<file path="src/rtl/mdr_load_ctrl.sv">
// rtl/mdr_load_ctrl.sv - load-path controller: range/alignment check, fixed-latency read, byte/half alignment into MDR
module mdr_load_ctrl #(
  parameter int MEM_LATENCY = 2,
  parameter int MEM_BYTES   = 256
) (
  input  logic        clk,
  input  logic        reset,
  input  logic        loadReq,
  input  logic [1:0]  loadSel,
  input  logic [31:0] addrIn,
  output logic [31:0] memAddr,
  output logic        memRead,
  input  logic [31:0] memData,
  output logic [31:0] mdrOut,
  output logic [1:0]  exceptionControl,
  output logic        loadDone,
  output logic        busy
);

  localparam int CW = $clog2(MEM_LATENCY + 1);

  typedef enum logic [2:0] {
    S_IDLE,
    S_READ,
    S_WAIT,
    S_DONE,
    S_EXC
  } state_t;

  state_t        state, state_nx;
  logic [CW-1:0] cnt;
  logic [1:0]    addr_lo;   // only the byte lane of the latched address matters after acceptance
  logic [1:0]    sel_q;
  logic          out_of_range;
  logic          misaligned;
  logic [1:0]    exc_code;
  logic [31:0]   aligned;

  // Request checks; range wins over alignment, so range is tested first
  always_comb begin
    out_of_range = (addrIn >= 32'(MEM_BYTES));
    misaligned   = ((loadSel == 2'b01) && addrIn[0]) ||
                   (loadSel[1] && (addrIn[1:0] != 2'b00));
    exc_code     = 2'b00;
    if (out_of_range) begin
      exc_code = 2'b10;
    end else if (misaligned) begin
      exc_code = 2'b01;
    end
  end

  // Shift the addressed byte/halfword of the memory word down to the LSBs
  always_comb begin
    aligned = memData;
    case (sel_q)
      2'b00:   aligned = (memData >> {addr_lo, 3'b000}) & 32'h0000_00FF;
      2'b01:   aligned = (memData >> {addr_lo[1], 4'b0000}) & 32'h0000_FFFF;
      default: aligned = memData;
    endcase
  end

  // State register
  always_ff @(posedge clk) begin
    if (!reset) begin
      state <= S_IDLE;
    end else begin
      state <= state_nx;
    end
  end

  // Next-state and strobe outputs
  always_comb begin
    state_nx = state;
    memRead  = 1'b0;
    loadDone = 1'b0;
    busy     = (state != S_IDLE);
    case (state)
      S_IDLE: begin
        if (loadReq) begin
          state_nx = (exc_code != 2'b00) ? S_EXC : S_READ;
        end
      end
      S_READ: begin
        memRead  = 1'b1;
        state_nx = S_WAIT;
      end
      S_WAIT: begin
        // the cycle in which the counter steps to zero carries valid memData
        if (cnt <= CW'(1)) begin
          state_nx = S_DONE;
        end
      end
      S_DONE: begin
        loadDone = 1'b1;
        state_nx = S_IDLE;
      end
      S_EXC: begin
        loadDone = 1'b1;
        state_nx = S_IDLE;
      end
      default: state_nx = S_IDLE;
    endcase
  end

  // Request latch, memory address, latency counter, MDR and exception code
  always_ff @(posedge clk) begin
    if (!reset) begin
      cnt              <= '0;
      addr_lo          <= 2'b00;
      sel_q            <= 2'b00;
      memAddr          <= 32'h0;
      mdrOut           <= 32'h0;
      exceptionControl <= 2'b00;
    end else begin
      case (state)
        S_IDLE: begin
          if (loadReq) begin
            addr_lo          <= addrIn[1:0];
            sel_q            <= loadSel;
            exceptionControl <= exc_code;
            if (exc_code == 2'b00) begin
              memAddr <= {addrIn[31:2], 2'b00};
            end
          end
        end
        S_READ: begin
          cnt <= CW'(MEM_LATENCY);
        end
        S_WAIT: begin
          cnt <= cnt - CW'(1);
          if (state_nx == S_DONE) begin
            mdrOut <= aligned;
          end
        end
        default: begin
        end
      endcase
    end
  end

endmodule
</file>
<file path="config.mk">
export PLATFORM = asap7
export DESIGN_NAME = mdr_load_ctrl
export DESIGN_NICKNAME = d
export VERILOG_FILES = /design/src/rtl/mdr_load_ctrl.sv
export SDC_FILE = /design/constraint.sdc
export NUM_CORES = 1
export LEC_CHECK = 0
export ABC_CLOCK_PERIOD_IN_PS = 600
export BUFFER_PORTS_ARGS = -buffer_cell BUFx2_ASAP7_75t_R
export CORE_MARGIN = 1.2
export CORE_UTILIZATION = 54
export CORNER = BC
export DETAILED_ROUTE_END_ITERATION = 8
export PLACE_DENSITY_LB_ADDON = 0.08
export SYNTH_ARGS = -nofsm -noshare
export SYNTH_HDL_FRONTEND = slang
export SYNTH_SLANG_ARGS = --single-unit
</file>
<file path="constraint.sdc">
# times in ps, capacitances in fF
create_clock -name clk -period 600 [get_ports clk]
set_input_delay 60 -clock clk [delete_from_list [all_inputs] [get_ports clk]]
set_output_delay 60 -clock clk [all_outputs]
set_load 3 [all_outputs]
</file>
==> results.txt, run 1 <==
Syn Area/Cell: 0.1247 um^2
Critical path endpoint category: flop
Post-layout min period: 297.3 ps
Via count: 3738
Largest net degree at the start of global routing: 74
RSZ-0062 raised after global routing: no
Synthesized area: 46.64 um^2
Leakage power: 0.03729 uW
Hold_buf cts: 0
Required time of the critical path: 638 ps
Routed WL: 1041 um
Maxcap violations: 0
Number of global-route vias before repair: 3540
GRT Total Usage: 9.074%
Die Area: 136.7 um^2
CTS tree: built
Area grow syn2layout: 23.63%
Die extent in x: 11.69 um
Worst Skew: 3.713 ps
Top cells by area, synth: DFFHQNx1, AND3x1, AO21x1
Total Power Consumption: 329.2 uW
Register area share after synthesis: 45.64%
Post-synth top area share: 45.64%
Hold path cells: 4
Period utilization: 49.55%
Final hold viol count: 0
Finished Core Util: 70.09%
Top Ports: 138
Num CTS Buffers: 9
Design area: 57.66 um^2
Share of post-route cells with drive strength above 1: 45.20%
Clk Latency, worst-skew pair: 46 ps
Antenna-violating nets left: 0
Clock Sinks: 73
Initial Utilization: 56.69%
Hold/Removal Path Class: input port to flop
Initial DRC Count: 171
Root buf cell: BUFx2
Status: completed
Post-DP HPWL: 784.9 um
Arrival time at the worst endpoint: 335 ps
Post-CTS Setup Bufs: 0
Clk pin slew, worst setup/hold paths: 31 ps
Netlist cell types: 23
Placement Cell Area: 56.24 um^2
Site row count: 33
Post-cts resize count: 0
Setup TNS: 0 ps
Peak fanout along the critical path: 32
H-tree depth: 3
Worst reg2reg path depth: 5
Die height: 11.69 um
Input/output buffers: 135
Worst-margin pin slew: 183.1 ps
Final nets: 564
Setup Viol. Count Final: 0
Drt drc: 0
Startpoint class of the critical path: flop
Number of diodes: 0
Via density: 6.604
Cell taking the most area after synthesis: DFFHQNx1
Overflow after GRT: 0
Fmax: 3363 MHz
Drt pass-1 iters: 4
DR WL/cell: 1.839 um
Critical path class: flop to flop
Max Root-Sink Buffers: 2
Mapped Cells: 374
#FFs+latches synth: 73
PwrDens: 5709 mW/mm^2
Yosys warns: 1
Core footprint: 82.27 um^2
Rel. slew slack: 42.78%
First-pass GRT wire length: 1623 um
Gpl congestion: 0.5466
Worst VDD drop: 0.001446 V
Final Max Slew Viols: 0
[critical path, cell delays in order (launching register included)]
cell	delay, ps
DFFHQNx1	67
AND3x1	35
NAND2x1	17
OR5x1	92
INVx1	44
OA211x2	28
[layout by cell type, fill, tap and decap left out]
cell,netlist,final
TIELOx1,1,2
AND3x1,44,44
AND4x1,2,2
AND2x2,29,29
OA21x2,4,4
OR5x1,4,4
OA211x2,29,29
NOR2x1,1,1
BUFx12,0,1
AO221x1,13,13
OR3x1,2,2
AOI21x1,2,2
DFFHQNx1,73,73
OR2x2,9,9
XOR2x2,1,1
NAND2x1,10,10
INVx1,74,74
OAI22x1,2,2
OR4x1,3,3
INVx6,0,1
INVx3,0,2
INVx5,0,2
AO21x1,42,42
AO222x2,3,3
BUFx2,20,145
[Yosys cell counts]
library cell,n
OR5x1,4
AND4x1,2
AOI21x1,2
OA211x2,29
NAND2x1,10
OAI22x1,2
INVx1,74
OA21x2,4
AND3x1,44
NOR2x1,1
BUFx3,2
XOR2x2,1
OR4x1,3
BUFx2,20
OR2x2,9
AO222x2,3
AND2x2,29
BUFx6f,4
DFFHQNx1,73
AO21x1,42
AO221x1,13
TIELOx1,1
OR3x1,2
[through the flow]
| step | instances | setup slack [ps] | hold WS (ps) |
|---|---|---|---|
| after CTS | 566 | 303.2 | 37.02 |
| after floorplan | 375 | 368.8 | 46.75 |
| after global placement | 550 | 289.5 | 40.30 |
| final | 566 | 302.7 | 36.46 |
| after detailed placement | 550 | 285.8 | 40.39 |
| after global routing | 566 | 290.1 | 35.52 |
[layout make-up]
cell class,count,area (um^2)
fillers,486,24.61
flip-flops and latches,73,21.29
clock buffers,11,0.9623
multi-input cells,200,19.86
tie cells,2,0.08748
inverters,74,3.237
well taps,66,1.925
repair buffers,135,9.842
clock inverters,5,0.4666
[layer usage]
metal / wire (um) / GRT usage, % / part of all wire [%]
M7: 0 / 0 / 0
M6: 0 / 0 / 0
M5: 95 / 5.220 / 9.1
M4: 134 / 3.774 / 13
M3: 450 / 16.48 / 43
M2: 360 / 19.42 / 35
[state kept, by name, summed over array words and instances (netlist names)]
| register | flops |
|---|---|
| addr_lo | 2 |
| cnt | 2 |
| exceptionControl | 2 |
| mdrOut | 32 |
| memAddr | 30 |
| sel_q | 2 |
| state | 3 |
[final timing paths]
check,start,slack (ps),to
worst min-delay path,addrIn[5],36,memAddr[5]
worst max-delay path,state[2],303,memAddr[4]
worst max register to register,state[2],303,memAddr[4]
worst min register to register,memAddr[17],42,memAddr[17]
[kinds of logic (layout without fill, tap and decap cells)]
group / count (synthesis) / in the layout / synth area share, %
and+or+nand+nor: 104 / 104 / 19.91
AOI/OAI and AO/OA: 95 / 95 / 22.32
other: 1 / 2 / 0.09378
buffers and inverters: 100 / 225 / 11.69
xor gates and xnor gates: 1 / 1 / 0.3439
DFF: 73 / 73 / 45.64
[report_power, final]
group	switching, uW	total [uW]	leakage, uW	internal, uW
logic	16.4	33.6	0.0242	17.2
registers	1.48	185	0.0120	183
clock network	71.0	111	0.00102	39.9
total	88.8	329	0.0373	240
(Power assumes the default switching activity.)
==> inputs of run 2 (changes only) <==
--- a/config.mk
+++ b/config.mk
@@ -5,10 +5,10 @@
 export SDC_FILE = /design/constraint.sdc
 export NUM_CORES = 1
 export LEC_CHECK = 0
-export ABC_CLOCK_PERIOD_IN_PS = 600
+export ABC_CLOCK_PERIOD_IN_PS = 260
 export BUFFER_PORTS_ARGS = -buffer_cell BUFx2_ASAP7_75t_R
 export CORE_MARGIN = 1.2
-export CORE_UTILIZATION = 54
+export CORE_UTILIZATION = 46
 export CORNER = BC
 export DETAILED_ROUTE_END_ITERATION = 8
 export PLACE_DENSITY_LB_ADDON = 0.08
==> constraint.sdc (replaced) <==
# times in ps, capacitances in fF
create_clock -name clk -period 260 [get_ports clk]
set_input_delay 26 -clock clk [delete_from_list [all_inputs] [get_ports clk]]
set_output_delay 26 -clock clk [all_outputs]
set_load 3 [all_outputs]
==> run 2 against run 1 <==
Combinational power is 140% higher. Maximum frequency is 35% higher. Power rose by 140%. Hold slack worse by 27 ps. Sequential power rose by 130%. Global-route usage fell by 0.60 points. Wire length grew 4.1%. Highest routed layer unchanged.
==> results.txt, run 2 (synthesis gave the netlist of run 1 again) <==
PwrDens: 13480 mW/mm^2 (+140%)
Max FFs per register: 32 (unchanged)
Status: completed
Reg power frac: 52.9% (-3.2 points)
Clk pin slew, worst setup/hold paths: 31 ps (about the same)
Post-layout min period: 220.6 ps (-76.73 ps)
Die Area: 155.5 um^2 (+14%)
Leakage power: 0.03967 uW (+6.4%)
Clk Latency, worst-skew pair: 47 ps (about the same)
M3 wire len: 464 um (+3.1%)
Post-DP HPWL: 826.3 um (+5.3%)
M4 wire length: 140 um (+4.5%)
Layout Cells excl Fill: 585 (+3.4%)
Placed insts: 568 (+3.3%)
Critical path endpoint category: flop
Final hold viol count: 0 (unchanged)
Worst Skew: 4.040 ps (+0.3269 ps)
Die height: 12.47 um (+6.6%)
Via density: 6.479 (-1.9%)
Clock Sinks: 73 (unchanged)
Overflow after GRT: 0 (unchanged)
Post-CTS Setup Bufs: 0 (unchanged)
Largest net degree at the start of global routing: 40 (-46%)
Top Ports: 138 (unchanged)
Core footprint: 97.10 um^2 (+18%)
Gpl congestion: 0.5314 (-2.8%)
Clock power frac: 36.9% (+3.2 points)
Antenna-violating nets left: 0 (unchanged)
Crit path largest cell delay: 63 ps (-29 ps)
Placement Cell Area: 57.69 um^2 (+2.6%)
H-tree depth: 3 (unchanged)
Slowest-stage cell, CP: OR5x1
Sw frac: 26.80% (-0.18 points)
Worst VDD drop: 0.004383 V (+200%)
First-pass GRT wire length: 1688 um (+4.0%)
RSZ-0062 raised after global routing: no
Number of diodes: 0 (unchanged)
Layout fillers: 569 (+17%)
Int Pwr: 589.2 uW (+150%)
Share of post-route cells with drive strength above 1: 46.59% (+1.4 points)
Period utilization: 84.84% (+35 points)
Final nets: 577 (+2.3%)
Final Max Slew Viols: 0 (unchanged)
Die extent in x: 12.47 um (+6.6%)
Psw: 215.8 uW (+140%)
Rel. slew slack: 71.40% (+29 points)
Fmax: 4533 MHz (+35%)
WL M2: 391 um (+8.6%)
Most frequent cells in the layout: BUFx2, INVx1, DFFHQNx1
Area grow syn2layout: 28.01%
Hold/Removal Path Class: input port to flop
Peak fanout along the critical path: 13 (-59%)
Top reg by flops: mdrOut
Design area: 59.71 um^2 (+3.5%)
DR WL/cell: 1.853 um (+0.75%)
Largest registers: mdrOut: 32 flops, memAddr: 30 flops, state: 3 flops
Setup TNS: 0 ps (unchanged)
Critical path class: flop to flop
GRT Total Usage: 8.474% (-0.60 points)
Site row count: 36 (+9.1%)
Combinational Power Share: 10.2% (about the same)
Required time of the critical path: 300 ps (-338 ps)
CP bufs+invs: 1 (unchanged)
Drt pass-1 iters: 4 (unchanged)
Num CTS Buffers: 9 (unchanged)
Post-cts resize count: 0 (unchanged)
Cells along the critical path: AND3x1 -> NAND2x1 -> OR5x1 -> INVx1 -> OA211x2
Number of global-route vias before repair: 3635 (+2.7%)
Hold_buf cts: 0 (unchanged)
Maxcap violations: 0 (unchanged)
Arrival time at the worst endpoint: 260 ps (-75 ps)
Crit-path leading delay family: simple AND/OR/NAND/NOR gates
Drt drc: 0 (unchanged)
Initial Utilization: 48.03% (-8.7 points)
Initial DRC Count: 120 (-30%)
Commonest non-fill, non-tap cell in the layout: BUFx2
Startpoint class of the critical path: flop
Input/output buffers: 135 (unchanged)
Worst-margin pin slew: 91.51 ps (-91.61 ps)
Setup Viol. Count Final: 0 (unchanged)
Root buf cell: BUFx2
Max Root-Sink Buffers: 2 (unchanged)
CTS tree: built
Routed WL: 1084 um (+4.1%)
Via count: 3790 (+1.4%)
## run 2: cell types whose count changed in the layout (fill, tap and decap cells not counted)
cell	before	now
BUFx12	1	0
BUFx6f	0	4
INVx6	1	2
CKINVDCx5p33	0	1
BUFx24	0	1
BUFx3	0	8
INVx5	2	1
BUFx4f	0	1
INVx3	2	1
## run 2: final cells by class
type	instances	area (um^2)	share of cell area [%]
sequential	73	21.29	35.65
multi-input combinational	200	19.86	33.26
timing repair buffer	148	11.20	18.75
inverter	74	3.237	5.421
tap	72	2.100	3.516
clock buffer	11	1.210	2.027
clock inverter	5	0.7290	1.221
tie	2	0.08748	0.1465
## run 2: power groups by stage
stage	combinational, uW	sequential (uW)	clock (uW)
after floorplan	51.7	441	0
after global placement	80.8	442	0
after detailed placement	81.1	443	0
after CTS	81.5	426	301
after global routing	85.6	426	314
final	82.1	426	297
## run 2: worst paths after layout
path,startpoint,cells after the start,slack (ps),endpoint
max,state[0],5,39,memAddr[3]
min,memData[20],4,9,mdrOut[20]
max reg2reg,state[0],5,39,memAddr[3]
min reg2reg,memAddr[21],2,42,memAddr[21]
## run 2: metal layers
layer	part of all wire [%]	GRT usage, %	up-vias
M7	0	0	-
M6	0	0	0
M5	8.1	4.300	0
M4	13	4.197	79
M3	43	15.78	273
M2	36	17.58	1919
M1	-	-	1519
## run 2: worst register-to-register path: cells and delay by family, from the launching register on
family / cells / stage delay, ps
compound gates: 1 / 26
buf+inv: 1 / 34
simple gates: 3 / 109
flops: 1 / 44
## run 2: metrics by stage
step / hold slack, ps / worst slack (ps) / total power, uW / util, %
2_1_floorplan: 42.75 / 51.80 / 492.9 / -
3_3_place_gp: 40.15 / 30.24 / 523.3 / 59.41
3_5_place_dp: 40.35 / 27.25 / 523.6 / 59.41
4_1_cts: 1.601 / 41.07 / 807.8 / 61.41
5_1_grt: 6.955 / 32.02 / 825.3 / 61.49
6_report: 9.244 / 39.41 / 805.1 / 61.49
==> inputs of run 3 (changes only) <==
--- a/config.mk
+++ b/config.mk
@@ -5,10 +5,11 @@
 export SDC_FILE = /design/constraint.sdc
 export NUM_CORES = 1
 export LEC_CHECK = 0
-export ABC_CLOCK_PERIOD_IN_PS = 260
+export ABC_AREA = 1
+export ABC_CLOCK_PERIOD_IN_PS = 195
 export BUFFER_PORTS_ARGS = -buffer_cell BUFx2_ASAP7_75t_R
 export CORE_MARGIN = 1.2
-export CORE_UTILIZATION = 46
+export CORE_UTILIZATION = 48
 export CORNER = BC
 export DETAILED_ROUTE_END_ITERATION = 8
 export PLACE_DENSITY_LB_ADDON = 0.08
==> constraint.sdc (replaced) <==
# times in ps, capacitances in fF
create_clock -name clk -period 195 [get_ports clk]
set_input_delay 19.5 -clock clk [delete_from_list [all_inputs] [get_ports clk]]
set_output_delay 19.5 -clock clk [all_outputs]
set_load 3 [all_outputs]
==> run 3 against run 2 <==
Clock-buffer cell count up 2. Cell count up 15%. Register-to-register slack worse by 24 ps. Synthesized cell count up 14%. Core utilization up 1.7 points. Critical path depth up 1. Clock power up 34%. Maximum frequency up 23%. Synthesized area up 22%. Wire length up 8.9%. Critical path type unchanged. Largest cell class is now multi-input gates.
==> results.txt, run 3 <==
Setup TNS: 0 ps (unchanged)
RSZ-0062 raised after global routing: no
Worst hold slack: 1.735 ps (-7.509 ps)
Initial Utilization: 49.98% (+1.9 points)
Required time of the critical path: 235 ps (-65 ps)
Peak fanout along the critical path: 33 (+20)
Fmax: 5583 MHz (+23%)
First-pass GRT wire length: 1951 um (+16%)
Input/output buffers: 135 (unchanged)
DR WL/cell: 1.759 um (-5.1%)
Max Root-Sink Buffers: 2 (unchanged)
Mapped Cells: 427 (+14%)
CP bufs+invs: 2 (+1)
Design area: 72.23 um^2 (+21%)
PwrDens: 15830 mW/mm^2 (+17%)
CP most frequent cell: OA21x2
Final nets: 657 (+14%)
Placement Cell Area: 68.66 um^2 (+19%)
Most common cell in the netlist: INVx1
Final Max Slew Viols: 0 (unchanged)
Yosys warns: 1 (unchanged)
Netlist cell types: 26 (+13%)
Die height: 13.31 um (+6.7%)
Critical path class: flop to flop
Commonest non-fill, non-tap cell in the layout: BUFx2
Clk Latency, worst-skew pair: 46 ps (about the same)
Hold/Removal Path Class: input port to flop
Top Ports: 138 (unchanged)
Setup Viol. Count Final: 0 (unchanged)
Rel. slew slack: 75.80% (+4.4 points)
Top reg by flops: mdrOut
Root buf cell: BUFx4
Critical R2R Launch: state[2]
Most frequent cells in the layout: BUFx2, INVx1, DFFHQNx1
Layout fillers: 643 (+13%)
#FFs+latches synth: 73 (unchanged)
Top cells by area, synth: DFFHQNx1, NOR3x2, INVx1
Num CTS Buffers: 9 (unchanged)
Register area share after synthesis: 37.26% (-8.4 points)
Number of global-route vias before repair: 4073 (+12%)
Maxcap violations: 0 (unchanged)
Die extent in x: 13.31 um (+6.7%)
Routed WL: 1180 um (+8.9%)
Worst Skew: 2.190 ps (-1.851 ps)
Drt pass-1 iters: 2 (-2)
Arrival time at the worst endpoint: 219 ps (-42 ps)
Overflow after GRT: 0 (unchanged)
Post-cts resize count: 0 (unchanged)
Area grow syn2layout: 26.44%
Post-DP HPWL: 934.7 um (+13%)
Site row count: 39 (+8.3%)
Synth Flop Type: DFFHQNx1
Share of post-route cells with drive strength above 1: 47.05% (+0.46 points)
Period utilization: 91.85% (+7.0 points)
Post-synth top area share: 37.26% (-8.4 points)
Startpoint class of the critical path: flop
Top cells by count, synth: INVx1, DFFHQNx1, AO21x1
Via density: 6.097 (-5.9%)
Cell taking the most area after synthesis: DFFHQNx1
Antenna-violating nets left: 0 (unchanged)
Slowest-stage cell, CP: DFFHQNx1
Final hold viol count: 0 (unchanged)
Largest net degree at the start of global routing: 34 (-15%)
CTS tree: built
Drt drc: 0 (unchanged)
Crit-path leading delay family: flip-flops
Max FFs per register: 32 (unchanged)
Clock Sinks: 73 (unchanged)
Clk pin slew, worst setup/hold paths: 18 ps (-13 ps)
Core footprint: 114.3 um^2 (+18%)
Worst VDD drop: 0.007351 V (+68%)
Worst-margin pin slew: 77.45 ps (-14.06 ps)
Synthesized area: 57.12 um^2 (+22%)
Largest registers: mdrOut: 32 flops, memAddr: 30 flops, state: 3 flops
CP startpoint: state[2]
Syn Area/Cell: 0.1338 um^2 (+7.3%)
Initial DRC Count: 61 (-49%)
Via count: 4091 (+7.9%)
Gpl congestion: 0.5509 (+3.7%)
Critical path endpoint category: flop
Reg area: 21.29 um^2 (unchanged)
H-tree depth: 3 (unchanged)
Post-CTS Setup Bufs: 0 (unchanged)
Status: completed
Area of the multi-input gates: 29.58 um^2 (+49%)
Die Area: 177.1 um^2 (+14%)
HP Start: addrIn[4]
Number of diodes: 0 (unchanged)
Post-layout min period: 179.1 ps (-41.49 ps)
GRT Total Usage: 8.413% (-0.061 points)
Leakage power: 0.04423 uW (+12%)
Cells along the critical path: AND3x1 -> NAND2x1 -> INVx1 -> BUFx6f -> OA21x2 -> OA21x2
Crit path largest cell delay: 52 ps (-11 ps)
Fraction of registers with async set/reset: 0% (unchanged)
run 3: changes by cell type in the layout (fill, tap and decap cells not counted), moves of 12 or more:
cell	delta
AND2x2	-26
AND3x1	-21
AO221x1	-13
BUFx2	+15
NAND2x1	+20
NOR2x1	+12
NOR3x2	+20
OA211x2	-13
OA21x2	+21
OAI21x1	+15
run 3: final timing paths:
check               endpoint  slack [ps]  cells past startpoint
hold / removal    memAddr[4]           2                      4
setup reg to reg   mdrOut[9]          16                      6
setup / recovery   mdrOut[9]          16                      6
hold reg to reg    mdrOut[1]          40                      1
run 3: metrics by stage:
step           total power [uW]  util, %  cells  setup WS (ps)
2_1_floorplan             700.1        -    428          13.29
3_3_place_gp              754.8    60.07    630          20.68
3_5_place_dp              755.3    60.07    630          17.00
4_1_cts                    1149    62.94    667          19.40
5_1_grt                    1175    63.20    671          8.771
6_report                   1144    63.20    671          15.89
run 3: timing repair:
item,in CTS,in global routing
hold endpoints to repair,15,4
hold buffers,21,4
endpoints found under the setup margin,0,0
run 3: cell type report:
| cell class | count | area share [%] |
|---|---|---|
| multi-input combinational | 239 | 40.96 |
| sequential | 73 | 29.47 |
| timing repair buffer | 176 | 18.57 |
| inverter | 87 | 5.309 |
| tap | 78 | 3.149 |
| clock buffer | 13 | 2.079 |
| clock inverter | 3 | 0.3432 |
| tie | 2 | 0.1211 |
run 3: where the power goes:
part | switching, uW | internal [uW] | total, uW
Clock | 208 | 191 | 399
Sequential | 3.16 | 566 | 569
Combinational | 102 | 73.8 | 176
Total | 313 | 830 | 1140
run 3: kinds of logic after synthesis:
logic type | after synthesis | share of synthesized area (%)
AO/OA/AOI/OAI | 116 | 22.43
AND/OR/NAND/NOR | 123 | 29.35
flip-flops | 73 | 37.26
buffers and inverters | 114 | 10.87
other | 1 | 0.07657
run 3: routing by layer:
metal | up-vias | GRT usage, % | wire length [um]
M2 | 2087 | 19.71 | 481
M7 | - | 0 | 0
M6 | 0 | 0 | 0
M1 | 1675 | - | -
M5 | 0 | 3.856 | 72
M3 | 251 | 14.59 | 508
M4 | 78 | 3.461 | 118
run 3: worst reg2reg max path, stage by stage (launching register included):
cell and delay, ps:
DFFHQNx1 52, AND3x1 30, NAND2x1 13, INVx1 10, BUFx6f 21, OA21x2 32, OA21x2 15
